$ cat src/rtl/sr_cmd_gen_if.sv
// Button-to-SR command bus: raw bouncing buttons in, registered command pulses and counters out.
// S, R and conflict are single-cycle pulses with no handshake: the consumer samples them every cycle.
interface sr_cmd_gen_if #(
    parameter int CNT_W = 8
);
    logic             btn_set;
    logic             btn_rst;
    logic             S;
    logic             R;
    logic             conflict;
    logic [CNT_W-1:0] set_cnt;
    logic [CNT_W-1:0] rst_cnt;

    modport master (
        output btn_set, btn_rst,
        input  S, R, conflict, set_cnt, rst_cnt
    );

    modport slave (
        input  btn_set, btn_rst,
        output S, R, conflict, set_cnt, rst_cnt
    );
endinterface

$ cat src/rtl/sr_cmd_gen.sv
// Synchronizes and debounces two buttons, turning each debounced press into a one-cycle
// S or R pulse for a downstream SR flip-flop; simultaneous presses raise conflict instead.
module sr_cmd_gen #(
    parameter int DEB_CYCLES = 4,
    parameter int CNT_W      = 8
) (
    input  logic             clk,
    input  logic             reset,
    sr_cmd_gen_if.slave      bus
);
    localparam logic [7:0] DEB_MAX = 8'(DEB_CYCLES - 1);

    // Channel index 0 is the set button, index 1 the reset button.
    logic [1:0]       btn_raw;
    logic [1:0]       s1_q;
    logic [1:0]       s2_q;
    logic [1:0]       stable_q;
    logic [1:0]       stable_d;
    logic [1:0]       prev_q;
    logic [7:0]       dcnt_q [2];
    logic [7:0]       dcnt_d [2];
    logic [1:0]       press;
    logic             s_q;
    logic             s_d;
    logic             r_q;
    logic             r_d;
    logic             conf_q;
    logic             conf_d;
    logic [CNT_W-1:0] set_cnt_q;
    logic [CNT_W-1:0] set_cnt_d;
    logic [CNT_W-1:0] rst_cnt_q;
    logic [CNT_W-1:0] rst_cnt_d;

    assign btn_raw = {bus.btn_rst, bus.btn_set};

    always_comb begin
        stable_d  = stable_q;
        dcnt_d[0] = '0;
        dcnt_d[1] = '0;
        for (int i = 0; i < 2; i++) begin
            if (s2_q[i] != stable_q[i]) begin
                if (dcnt_q[i] == DEB_MAX) begin
                    stable_d[i] = s2_q[i];
                end else begin
                    dcnt_d[i] = dcnt_q[i] + 8'd1;
                end
            end
        end
    end

    // A press is seen one edge after stable rises; releases never produce output.
    always_comb begin
        press     = stable_q & ~prev_q;
        s_d       = press[0] & ~press[1];
        r_d       = press[1] & ~press[0];
        conf_d    = press[0] & press[1];
        set_cnt_d = set_cnt_q + CNT_W'(s_d);
        rst_cnt_d = rst_cnt_q + CNT_W'(r_d);
    end

    always_ff @(posedge clk or posedge reset) begin
        if (reset) begin
            s1_q      <= '0;
            s2_q      <= '0;
            stable_q  <= '0;
            prev_q    <= '0;
            dcnt_q[0] <= '0;
            dcnt_q[1] <= '0;
            s_q       <= 1'b0;
            r_q       <= 1'b0;
            conf_q    <= 1'b0;
            set_cnt_q <= '0;
            rst_cnt_q <= '0;
        end else begin
            s1_q      <= btn_raw;
            s2_q      <= s1_q;
            stable_q  <= stable_d;
            prev_q    <= stable_q;
            dcnt_q[0] <= dcnt_d[0];
            dcnt_q[1] <= dcnt_d[1];
            s_q       <= s_d;
            r_q       <= r_d;
            conf_q    <= conf_d;
            set_cnt_q <= set_cnt_d;
            rst_cnt_q <= rst_cnt_d;
        end
    end

    assign bus.S        = s_q;
    assign bus.R        = r_q;
    assign bus.conflict = conf_q;
    assign bus.set_cnt  = set_cnt_q;
    assign bus.rst_cnt  = rst_cnt_q;
endmodule
$ cat src/flat_wrapper.sv
// flat-port wrapper written by rule: the top's interface ports become plain ports
module sr_cmd_gen_flat 
#(
    parameter int DEB_CYCLES = 4,
    parameter int CNT_W      = 8
)
  (clk, reset, bus_btn_set, bus_btn_rst, bus_S, bus_R, bus_conflict, bus_set_cnt, bus_rst_cnt);
  sr_cmd_gen_if #(.CNT_W(CNT_W)) bus_i ();
  input  logic clk;
  input  logic reset;
  input wire logic [$bits(bus_i.btn_set)-1:0] bus_btn_set;
  input wire logic [$bits(bus_i.btn_rst)-1:0] bus_btn_rst;
  output wire logic [$bits(bus_i.S)-1:0] bus_S;
  output wire logic [$bits(bus_i.R)-1:0] bus_R;
  output wire logic [$bits(bus_i.conflict)-1:0] bus_conflict;
  output wire logic [$bits(bus_i.set_cnt)-1:0] bus_set_cnt;
  output wire logic [$bits(bus_i.rst_cnt)-1:0] bus_rst_cnt;
  assign bus_i.btn_set = bus_btn_set;
  assign bus_i.btn_rst = bus_btn_rst;
  assign bus_S = bus_i.S;
  assign bus_R = bus_i.R;
  assign bus_conflict = bus_i.conflict;
  assign bus_set_cnt = bus_i.set_cnt;
  assign bus_rst_cnt = bus_i.rst_cnt;
  sr_cmd_gen #(.DEB_CYCLES(DEB_CYCLES), .CNT_W(CNT_W)) u_core (.clk(clk), .reset(reset), .bus(bus_i));
endmodule
$ cat config.mk
export PLATFORM = ihp-sg13g2
export DESIGN_NAME = sr_cmd_gen_flat
export DESIGN_NICKNAME = d
export VERILOG_FILES = /design/src/rtl/sr_cmd_gen_if.sv /design/src/rtl/sr_cmd_gen.sv /design/src/flat_wrapper.sv
export SDC_FILE = /design/constraint.sdc
export NUM_CORES = 1
export LEC_CHECK = 0
export ABC_AREA = 0
export ABC_CLOCK_PERIOD_IN_PS = 1500
export BUFFER_PORTS_ARGS = -buffer_cell sg13g2_buf_4
export CAP_MARGIN = 20
export CELL_PAD_IN_SITES_DETAIL_PLACEMENT = 0
export CELL_PAD_IN_SITES_GLOBAL_PLACEMENT = 1
export CORE_UTILIZATION = 47
export DETAILED_ROUTE_END_ITERATION = 8
export GPL_TIMING_DRIVEN = 0
export PLACE_DENSITY_LB_ADDON = 0.25
export SLEW_MARGIN = 10
export SYNTH_ARGS = -nofsm -noshare
export SYNTH_HDL_FRONTEND = slang
export SYNTH_SLANG_ARGS = --single-unit
export TNS_END_PERCENT = 20
$ cat constraint.sdc
create_clock -name clk -period 1.5 [get_ports clk]
set_input_delay 0.3 -clock clk [delete_from_list [all_inputs] [get_ports clk]]
set_output_delay 0.3 -clock clk [all_outputs]
set_load 0.02 [all_outputs]
==> results of run 1 <==
==> power by group through the flow <==
stage / Clock (uW) / Sequential, uW / Combinational (uW)
2_1_floorplan: 0 / 2140 / 324
3_3_place_gp: 0 / 2090 / 634
3_5_place_dp: 0 / 2100 / 667
4_1_cts: 495 / 2080 / 668
5_1_grt: 544 / 2110 / 721
6_report: 482 / 2080 / 659
==> worst paths after layout <==
| path | end | slack, ps | cells after the start | from |
|---|---|---|---|---|
| setup / recovery | u_core.bus.set_cnt[7] | 470 | 3 | u_core.bus.set_cnt[2] |
| hold / removal | u_core.s1_q[1] | 160 | 1 | bus_btn_rst |
| setup reg to reg | u_core.bus.set_cnt[7] | 470 | 3 | u_core.bus.set_cnt[2] |
| hold reg to reg | u_core.s2_q[0] | 200 | 0 | u_core.s1_q[0] |
| max in group asynchronous | u_core.dcnt_q[4] | 700 | 5 | reset |
| min in group asynchronous | u_core.s2_q[1] | 520 | 4 | reset |
==> Yosys cell counts <==
cell | instances | area, sq um
nor3_1 | 4 | 36.29
nand4_1 | 10 | 108.9
a221oi_1 | 6 | 87.09
nand2b_2 | 2 | 29.03
mux2_1 | 2 | 36.29
nor4_1 | 8 | 87.09
a21o_1 | 2 | 25.40
nor2_1 | 11 | 79.83
xor2_1 | 12 | 174.2
nand3b_1 | 2 | 25.40
xnor2_1 | 12 | 174.2
nand2b_1 | 10 | 90.72
and2_1 | 6 | 54.43
dfrbpq_1 | 43 | 2107
nand2_1 | 6 | 43.55
and4_1 | 2 | 29.03
and3_1 | 2 | 25.40
buf_1 | 2 | 14.52
or4_1 | 2 | 29.03
nand3_1 | 8 | 72.58
nor2b_2 | 2 | 25.40
a21oi_1 | 2 | 18.14
inv_1 | 9 | 48.99
==> logic make-up (layout without fill, tap and decap cells) <==
family                    Yosys count  count (layout)
AOI/OAI and AO/OA                  10              10
xor gates and xnor gates           24              24
buffers and inverters              11              57
DFF                                43              43
muxes                               2               2
and+or+nand+nor                    75              75
==> routing by layer <==
layer   share of wire  routed length [microns]
Metal5              0                        0
Metal2           0.53                     2668
Metal3           0.44                     2225
Metal4          0.030                      153
==> worst reg2reg max path, delay by kind of cell (launching register included) <==
family                    cells  stage delay (ps)
xor gates and xnor gates      1              160
DFF                           1              240
and+or+nand+nor               2              500
==> layout make-up <==
cell class              count  area share
clock inverters             5    0.006852
plain buffers               2    0.003655
repair buffers             32     0.09868
clock buffers               9     0.03289
flip-flops and latches     43      0.5304
multi-input cells         111      0.3152
inverters                   9     0.01233
==> sequential cells by signal, summed over array words and instances (netlist names) <==
signal,cells
u_core.bus.conflict,1
u_core.bus.rst_cnt,8
u_core.s2_q,2
u_core.dcnt_q,16
u_core.prev_q,2
u_core.s1_q,2
u_core.bus.set_cnt,8
u_core.bus.S,1
u_core.bus.R,1
u_core.stable_q,2
==> stage by stage <==
| stage | cells | power (uW) | setup TNS, ps |
|---|---|---|---|
| floorplan | 165 | 2459 | 0 |
| global placement | 187 | 2720 | -2506 |
| detailed placement | 197 | 2765 | 0 |
| CTS | 211 | 3242 | 0 |
| global route | 211 | 3372 | 0 |
| finish | 211 | 3218 | 0 |
==> impl_metrics.py, run 1 <==
metrics = {
    "setup_path": {
        "critical-path-top-delay-family": "simple AND/OR/NAND/NOR gates",
        "crit_path_start_kind": "flip-flop",
        "critPathBufInv": 0,
        "path_class": "flip-flop to flip-flop",
        "cp_max_fo": 4,
        "end_kind": "flip-flop",
        "max_stage_delay_ps": 260,
        "cpMaxStageDelayCell": "nor4_1",
        "cp_cell_sequence": "nand4_1, nor4_1, xor2_1",
        "arrival_ps": 1120,
        "cp.required_ps": 1590,
    },
    "timing": {
        "clock.fmax_mhz": 970.6,
        "hold_viol": 0,
        "drv_fanout": 0,
        "slew_violations": 0,
        "grt_setup_unrepaired": "no",
        "fin_ws_ps": 469.7,
        "worst_pin_slew_ps": 227.4,
        "relSlewSlack": 0.9093,
        "min_period_ps": 1030,
        "skew_ps": 3.992,
        "setup_violations": 0,
        "hold_slack_ps": 156.9,
        "min_period_over_period": 0.6869,
    },
    "placed_design": {
        "io_buffers": 22,
        "place_ws_ps": 429.6,
        "dp.final_hpwl_microns": 3779,
        "post_dp_cell_area_sq_um": 3814,
        "place.gp.congestion": 0.4634,
    },
    "pwr": {
        "p_sw_uw": 759.2,
        "p_clk_frac": 0.150,
        "combPwrFrac": 0.205,
        "p_per_area_nw_per_um2": 810.3,
        "ir_drop_v": 0.02534,
        "leakagePower_uw": 0.2173,
        "sequentialPowerShare": 0.646,
        "p_int_uw": 2459,
        "swShare": 0.2359,
    },
    "layout": {
        "final_area_sq_um": 3972,
        "final-seq-area_sq_um": 2107,
        "drive_gt1_frac": 0.1659,
        "fillers": 367,
        "mostFrequentLayoutCell": "dfrbpq_1",
        "nets": 212,
        "antenna_cells": 0,
        "area_growth_pct": 16.07,
        "multi_input_area_sq_um": 1252,
        "mostFrequentLayoutCells": "dfrbpq_1 (43), buf_4 (31), inv_1 (14)",
        "utilization": 0.5621,
    },
    "die": {
        "die_area_sq_um": 14480,
        "die_h_microns": 120.3,
        "floorplan.core_area_sq_um": 7065,
        "taps": 0,
        "rows": 22,
        "io_pins": 23,
        "dieWidth_microns": 120.3,
        "start_util": 0.4843,
    },
    "clock_tree": {
        "post-cts-setup-buffers": 0,
        "cts_resized": 0,
        "htreeDepth": 3,
        "holdBufCountCts": 0,
        "clk_pin_slew_ps": 40,
        "cts_buffers": 9,
        "cts_sinks": 43,
        "insertion_delay_ps": 230,
        "clockBufferDepth": 2,
        "cts_root_buf": "buf_4",
        "cts_tree": "built",
    },
    "grt": {
        "grt.metal4_usage": 0,
        "top_usage_layer": "Metal2",
        "grt_use_metal2": 0.1429,
        "grt_antenna_before_repair": 0,
        "grt_pass1_vias": 1277,
        "grt_use_total": 0.05281,
        "grt_pass1_wl_microns": 8193,
        "grt.overflow.total": 0,
        "metal3_usage": 0.07644,
        "grt_max_degree": 9,
    },
    "flow_run": {
        "max_cap_violations": 0,
    },
    "drt": {
        "wl_per_cell_microns": 23.92,
        "drt_iter0_drc": 79,
        "drt_wl_total_microns": 5047,
        "ant_nets": 0,
        "first_pass_iters": 4,
        "via_per_inst": 6.336,
        "drc": 0,
        "num_vias": 1337,
    },
    "run_status": {
        "outcome": "complete, no violations",
    },
    "synth": {
        "ys_types": 23,
        "synthXorXnorAreaFrac": 0.1018,
        "synthMuxAreaShare": 0.01060,
        "yosysSeqAreaShare": 0.6156,
        "synth_comb_area_leader": "simple AND/OR/NAND/NOR gates",
        "ys_warn_count": 1,
        "syn_nets": 169,
        "avgSynthCellArea_sq_um": 20.74,
        "synth_cells": 165,
        "ys_ff_latch": 43,
        "syn_area_sq_um": 3422,
        "synth_compound_area_frac": 0.03818,
        "synth-simple-area-share": 0.2153,
    },
    "min_path": {
        "hp-class": "input pin to flip-flop",
    },
}
Note: power is estimated with default switching activity, not from simulation.
==> run 2: changes to the inputs <==
--- a/config.mk
+++ b/config.mk
@@ -5,13 +5,13 @@
 export SDC_FILE = /design/constraint.sdc
 export NUM_CORES = 1
 export LEC_CHECK = 0
-export ABC_AREA = 0
-export ABC_CLOCK_PERIOD_IN_PS = 1500
+export ABC_AREA = 1
+export ABC_CLOCK_PERIOD_IN_PS = 1000
 export BUFFER_PORTS_ARGS = -buffer_cell sg13g2_buf_4
 export CAP_MARGIN = 20
 export CELL_PAD_IN_SITES_DETAIL_PLACEMENT = 0
 export CELL_PAD_IN_SITES_GLOBAL_PLACEMENT = 1
-export CORE_UTILIZATION = 47
+export CORE_UTILIZATION = 46
 export DETAILED_ROUTE_END_ITERATION = 8
 export GPL_TIMING_DRIVEN = 0
 export PLACE_DENSITY_LB_ADDON = 0.25
==> constraint.sdc (replaced) <==
create_clock -name clk -period 1 [get_ports clk]
set_input_delay 0.2 -clock clk [delete_from_list [all_inputs] [get_ports clk]]
set_output_delay 0.2 -clock clk [all_outputs]
set_load 0.02 [all_outputs]
==> run 2 against run 1 <==
The run now ends with negative setup slack unresolved. Fmax shrank 0.80%. Utilization increased by 3.6 points. Count of clock-buffer cells in the layout did not move. Register-to-register slack worse by 510 ps. Cell count up 6.2%. Worst hold slack worse by 96 ps. Clock skew is essentially flat. Clock power is 47% higher. First-iteration DRC count is 35% lower.
==> impl_metrics.py, run 2 <==
metrics = {
    "drt": {
        "num_vias": 1242,
        "drt_wl_total_microns": 4703,
        "wl_per_cell_microns": 21.00,
        "via_per_inst": 5.545,
        "ant_nets": 0,
        "first_pass_iters": 4,
        "drt_iter0_drc": 51,
        "drc": 0,
    },
    "setup_path": {
        "crit_end": "u_core.bus.set_cnt[7]",
        "r2r-start": "u_core.prev_q[0]",
        "path_class": "flip-flop to flip-flop",
        "r2r-end": "u_core.bus.set_cnt[7]",
        "cp.required_ps": 1110,
        "crit_path_start_kind": "flip-flop",
        "cp-startpoint": "u_core.prev_q[0]",
        "r2r_setup_slack_ps": -40,
        "end_kind": "flip-flop",
        "worstRegToRegCells": 8,
        "arrival_ps": 1150,
        "cp_max_fo": 5,
    },
    "die": {
        "die_area_sq_um": 13840,
        "io_pins": 23,
        "taps": 0,
        "die_h_microns": 117.7,
        "rows": 21,
        "start_util": 0.4823,
        "floorplan.core_area_sq_um": 6516,
        "dieWidth_microns": 117.7,
    },
    "clock_tree": {
        "htreeDepth": 3,
        "cts_root_buf": "buf_4",
        "clk_pin_slew_ps": 40,
        "cts_tree": "built",
        "insertion_delay_ps": 220,
        "cts_sinks": 43,
        "holdBufCountCts": 0,
        "cts_buffers": 9,
        "clockBufferDepth": 2,
    },
    "synth": {
        "ys_warn_count": 1,
        "synth.area.top_cells": "dfrbpq_1 (67%), nor2_1 (5.3%), nor3_1 (4.0%)",
        "synth_cells": 161,
        "ys_ff_latch": 43,
        "avgSynthCellArea_sq_um": 19.52,
        "ys_types": 18,
        "ys.flop_type": "dfrbpq_1",
        "syn_nets": 165,
        "syn_area_sq_um": 3143,
        "synth_top_cell_area_share": 0.6703,
        "synth.largest_area_cell": "dfrbpq_1",
        "ys_top_cells_by_count": "dfrbpq_1 (43), nor2_1 (23), inv_1 (17)",
        "yosysSeqAreaShare": 0.6703,
        "synth_most_common_cell": "dfrbpq_1",
    },
    "pwr": {
        "leakagePower_uw": 0.1849,
        "ir_drop_v": 0.008857,
        "p_total_uw": 4855,
        "p_per_area_nw_per_um2": 1246,
    },
    "timing": {
        "hold_viol": 0,
        "min_period_ps": 1039,
        "skew_ps": 4.130,
        "fin_ws_ps": -38.68,
        "grt_setup_unrepaired": "yes",
        "worst_pin_slew_ps": 311.6,
        "slew_violations": 0,
        "clock.fmax_mhz": 962.8,
        "drv_fanout": 0,
        "relSlewSlack": 0.8757,
        "setup_violations": 8,
        "min_period_over_period": 1.039,
        "fin_tns_setup_ps": -164.0,
    },
    "grt": {
        "grt_antenna_before_repair": 0,
        "grt_use_total": 0.04986,
        "grt_pass1_vias": 1280,
        "grt_pass1_wl_microns": 7567,
        "grt_max_degree": 9,
        "grt.overflow.total": 0,
    },
    "layout": {
        "largest_reg_flops": 16,
        "fillers": 341,
        "drive_gt1_frac": 0.2902,
        "antenna_cells": 0,
        "multi_input_area_sq_um": 958.0,
        "mostFrequentLayoutCell": "dfrbpq_1",
        "regMostFlops": "u_core.dcnt_q",
        "nets": 225,
        "area_growth_pct": 24.02,
        "final-seq-area_sq_um": 2117,
        "mostFrequentLayoutCells": "dfrbpq_1 (37), buf_4 (31), buf_1 (23)",
    },
    "min_path": {
        "hp-class": "input pin to flip-flop",
    },
    "placed_design": {
        "dp.final_hpwl_microns": 3322,
        "place.gp.congestion": 0.4775,
        "io_buffers": 22,
        "place_ws_ps": -231.5,
    },
    "flow_run": {
        "max_cap_violations": 0,
    },
    "run_status": {
        "failed_checks": "negative setup slack",
        "outcome": "finished with violations",
    },
}
==> run 2: cells by family after synthesis <==
| logic type | share of synthesized area |
|---|---|
| simple gates | 0.2188 |
| buf+inv | 0.03984 |
| flops | 0.6703 |
| compound gates | 0.02021 |
| xor+xnor | 0.05081 |
==> run 2: power by group <==
group / internal [uW] / switching (uW) / total [uW]
clock: 345 / 364 / 710
sequential: 2900 / 214 / 3120
combinational: 518 / 512 / 1030
total: 3760 / 1090 / 4850
==> run 2: layout make-up <==
class                   instances  share of cell area
repair buffers                 49              0.1378
multi-input cells              97              0.2458
clock buffers                   9             0.03352
flip-flops and latches         43              0.5433
clock inverters                 5            0.006983
inverters                      21             0.03259
==> run 2: per-stage QoR <==
step	utilization	instance area (sq um)	std cells	hold WS, ps
6_report	0.5982	3897	224	60.84
4_1_cts	0.5870	3825	220	51.00
3_3_place_gp	0.5316	3464	183	185.9
3_5_place_dp	0.5394	3514	190	184.2
2_1_floorplan	-	3144	161	183.6
5_1_grt	0.5982	3897	224	33.23
==> run 2: critical path, stage by stage, from the launching register on <==
cell and delay [ps]:
dfrbpq_2 200, inv_4 30, nand2_2 50, nor2_2 70
nand4_1 150, nor3_2 180, nand3_1 130, nand2_1 60
nand2_1 50
==> run 2: worst min path at each step <==
stage | cells after the start | slack (ps) | to | start
after CTS | 1 | 50 | u_core.s1_q[0] | bus_btn_set
after detailed placement | 0 | 180 | u_core.s2_q[0] | u_core.s1_q[0]
after global routing | 1 | 30 | u_core.s1_q[1] | bus_btn_rst
final | 1 | 60 | u_core.s1_q[0] | bus_btn_set
after global placement | 0 | 190 | u_core.s2_q[0] | u_core.s1_q[0]
after floorplan | 0 | 180 | u_core.s2_q[0] | u_core.s1_q[0]
==> run 2: per-layer routing <==
layer	routed length (microns)	GRT usage	vias up
Metal3	1862	0.07123	19
Metal4	85	0	0
Metal5	0	0	-
Metal1	-	-	679
Metal2	2756	0.1368	544
==> run 2: repair_timing <==
action / CTS / global route
pin swaps: 6 / 5
endpoints found under the setup margin: 12 / 14
gates resized for setup: 12 / 11
setup buffers: 16 / 4
==> run 3: changes to the inputs <==
--- a/config.mk
+++ b/config.mk
@@ -5,13 +5,12 @@
 export SDC_FILE = /design/constraint.sdc
 export NUM_CORES = 1
 export LEC_CHECK = 0
-export ABC_AREA = 1
 export ABC_CLOCK_PERIOD_IN_PS = 1000
 export BUFFER_PORTS_ARGS = -buffer_cell sg13g2_buf_4
 export CAP_MARGIN = 20
 export CELL_PAD_IN_SITES_DETAIL_PLACEMENT = 0
 export CELL_PAD_IN_SITES_GLOBAL_PLACEMENT = 1
-export CORE_UTILIZATION = 46
+export CORE_UTILIZATION = 47
 export DETAILED_ROUTE_END_ITERATION = 8
 export GPL_TIMING_DRIVEN = 0
 export PLACE_DENSITY_LB_ADDON = 0.25
==> run 3 against run 2 <==
The flow now finishes without violations. Final area increased by 2.5%. Critical endpoint is now u_core.bus.set_cnt[5]. Utilization decreased by 3.3 points. Power decreased by 0.25%. Fmax increased by 8.9%. Routed wire length increased by 9.0%. Flip-flop and latch count unchanged. Critical path type unchanged. Critical path depth decreased by 5. Highest routed layer unchanged. Sequential share of layout area decreased by 1.6 points. Die area increased by 4.6%. Largest power group unchanged. Global-route usage increased by 0.37 points. Non-clock buffer count decreased by 14. Setup slack improved by 85 ps.
==> impl_metrics.py, run 3 (synthesis gave the netlist of run 1 again) <==
metrics = {
    "timing": {
        "skew_ps": 4.187,
        "slew_violations": 0,
        "min_period_over_period": 0.9536,
        "fin_tns_setup_ps": 0,
        "fin_ws_ps": 46.36,
        "relSlewSlack": 0.9062,
        "grt_setup_unrepaired": "yes",
        "worst_pin_slew_ps": 235.3,
        "drv_fanout": 0,
        "min_period_ps": 953.6,
        "hold_viol": 0,
        "clock.fmax_mhz": 1049,
        "setup_violations": 0,
    },
    "layout": {
        "mostFrequentLayoutCell": "dfrbpq_1",
        "antenna_cells": 0,
        "nets": 213,
        "regMostFlops": "u_core.dcnt_q",
        "largest_reg_flops": 16,
        "drive_gt1_frac": 0.1840,
        "area_growth_pct": 16.76,
        "mostFrequentLayoutCells": "dfrbpq_1 (43), buf_4 (31), inv_1 (13)",
    },
    "grt": {
        "grt_pass1_wl_microns": 8424,
        "grt.overflow.total": 0,
        "grt_antenna_before_repair": 0,
        "grt_max_degree": 9,
        "grt_use_total": 0.05353,
        "grt_pass1_vias": 1361,
    },
    "setup_path": {
        "r2r-end": "u_core.bus.set_cnt[5]",
        "r2r_setup_slack_ps": 50,
        "arrival_ps": 1050,
        "worstRegToRegCells": 3,
        "end_kind": "flip-flop",
        "cpMaxStageDelayCell": "nand4_1",
        "cp_max_fo": 5,
        "r2r-start": "u_core.bus.set_cnt[0]",
        "max_stage_delay_ps": 250,
        "crit_path_start_kind": "flip-flop",
        "cp_cell_sequence": "nand4_1, nor4_1, xor2_1",
        "cp.required_ps": 1100,
        "path_class": "flip-flop to flip-flop",
    },
    "placed_design": {
        "io_buffers": 22,
        "place_ws_ps": 50.89,
        "place.gp.congestion": 0.4556,
        "dp.final_hpwl_microns": 3828,
    },
    "drt": {
        "via_per_inst": 6.269,
        "drt_wl_total_microns": 5127,
        "wl_per_cell_microns": 24.18,
        "num_vias": 1329,
        "drc": 0,
        "ant_nets": 0,
        "first_pass_iters": 4,
        "drt_iter0_drc": 91,
    },
    "clock_tree": {
        "clk_pin_slew_ps": 50,
        "cts_tree": "built",
        "cts_root_buf": "buf_4",
        "htreeDepth": 3,
        "cts_buffers": 9,
        "clockBufferDepth": 2,
        "insertion_delay_ps": 230,
        "cts_sinks": 43,
    },
    "die": {
        "io_pins": 23,
        "die_h_microns": 120.3,
        "floorplan.core_area_sq_um": 7065,
        "rows": 22,
        "die_area_sq_um": 14480,
        "taps": 0,
        "dieWidth_microns": 120.3,
        "start_util": 0.4843,
    },
    "pwr": {
        "sequentialPowerShare": 0.643,
        "p_per_area_nw_per_um2": 1212,
        "combPwrFrac": 0.205,
        "p_total_uw": 4843,
        "p_clk_frac": 0.151,
        "p_int_uw": 3695,
        "p_sw_uw": 1148,
        "ir_drop_v": 0.004799,
        "swShare": 0.2370,
        "leakagePower_uw": 0.2141,
    },
    "min_path": {
        "hp-class": "input pin to flip-flop",
        "hp-start": "bus_btn_set",
        "whs_path_depth": 1,
        "whs_endpoint": "u_core.s1_q[0]",
    },
    "run_status": {
        "outcome": "complete, no violations",
    },
    "flow_run": {
        "max_cap_violations": 0,
    },
}
==> run 3: timing repair <==
| action | in CTS | in global routing |
|---|---|---|
| hold buffers | 0 | 0 |
| gates resized for setup | 0 | 2 |
| setup buffers | 0 | 1 |
| setup endpoints to repair | 0 | 6 |
==> run 3: power by group through the flow <==
stage | sequential, uW | combinational, uW | clock, uW
2_1_floorplan | 3200 | 486 | 0
3_3_place_gp | 3130 | 952 | 0
3_5_place_dp | 3140 | 996 | 0
4_1_cts | 3120 | 1000 | 758
5_1_grt | 3160 | 1100 | 826
6_report | 3120 | 995 | 732
==> run 3: routing by layer <==
| layer | global-route usage | up-vias | wire [microns] |
|---|---|---|---|
| Metal1 | - | 708 | - |
| Metal2 | 0.1363 | 603 | 2803 |
| Metal3 | 0.08398 | 18 | 2232 |
| Metal4 | 0 | 0 | 91 |
| Metal5 | 0 | - | 0 |
==> run 3: area by class of cell <==
| class | count | area [sq um] |
|---|---|---|
| timing repair buffer | 33 | 402.8 |
| fill | 375 | 3070 |
| sequential | 43 | 2107 |
| buffer | 2 | 14.52 |
| multi-input combinational | 111 | 1263 |
| clock buffer | 9 | 130.6 |
| clock inverter | 5 | 27.22 |
| inverter | 9 | 50.80 |
==> run 3: worst max-delay path, delay by kind of cell, from the launching register on <==
kind / cells / cell delay [ps]
xor gates and xnor gates: 1 / 150
DFF: 1 / 240
and+or+nand+nor: 2 / 440
==> run 3: worst max path at each step <==
stage	slack, ps	endpoint	startpoint	cells past startpoint
3_3_place_gp	30	u_core.bus.rst_cnt[6]	reset	2
6_report	50	u_core.bus.set_cnt[5]	u_core.bus.set_cnt[0]	3
3_5_place_dp	50	u_core.bus.rst_cnt[5]	u_core.stable_q[1]	4
2_1_floorplan	120	u_core.bus.rst_cnt[6]	u_core.bus.rst_cnt[2]	3
5_1_grt	-30	u_core.bus.set_cnt[6]	u_core.bus.set_cnt[0]	3
4_1_cts	30	u_core.bus.rst_cnt[7]	u_core.stable_q[1]	4
==> run 3: metrics by stage <==
| stage | cell area [sq um] | utilization | cells | hold slack [ps] |
|---|---|---|---|---|
| 2_1_floorplan | 3424 | - | 165 | 183.6 |
| 3_3_place_gp | 3743 | 0.5298 | 187 | 185.4 |
| 3_5_place_dp | 3816 | 0.5401 | 197 | 185.3 |
| 4_1_cts | 3974 | 0.5624 | 211 | 46.57 |
| 5_1_grt | 3995 | 0.5655 | 212 | 29.14 |
| 6_report | 3995 | 0.5655 | 212 | 55.95 |
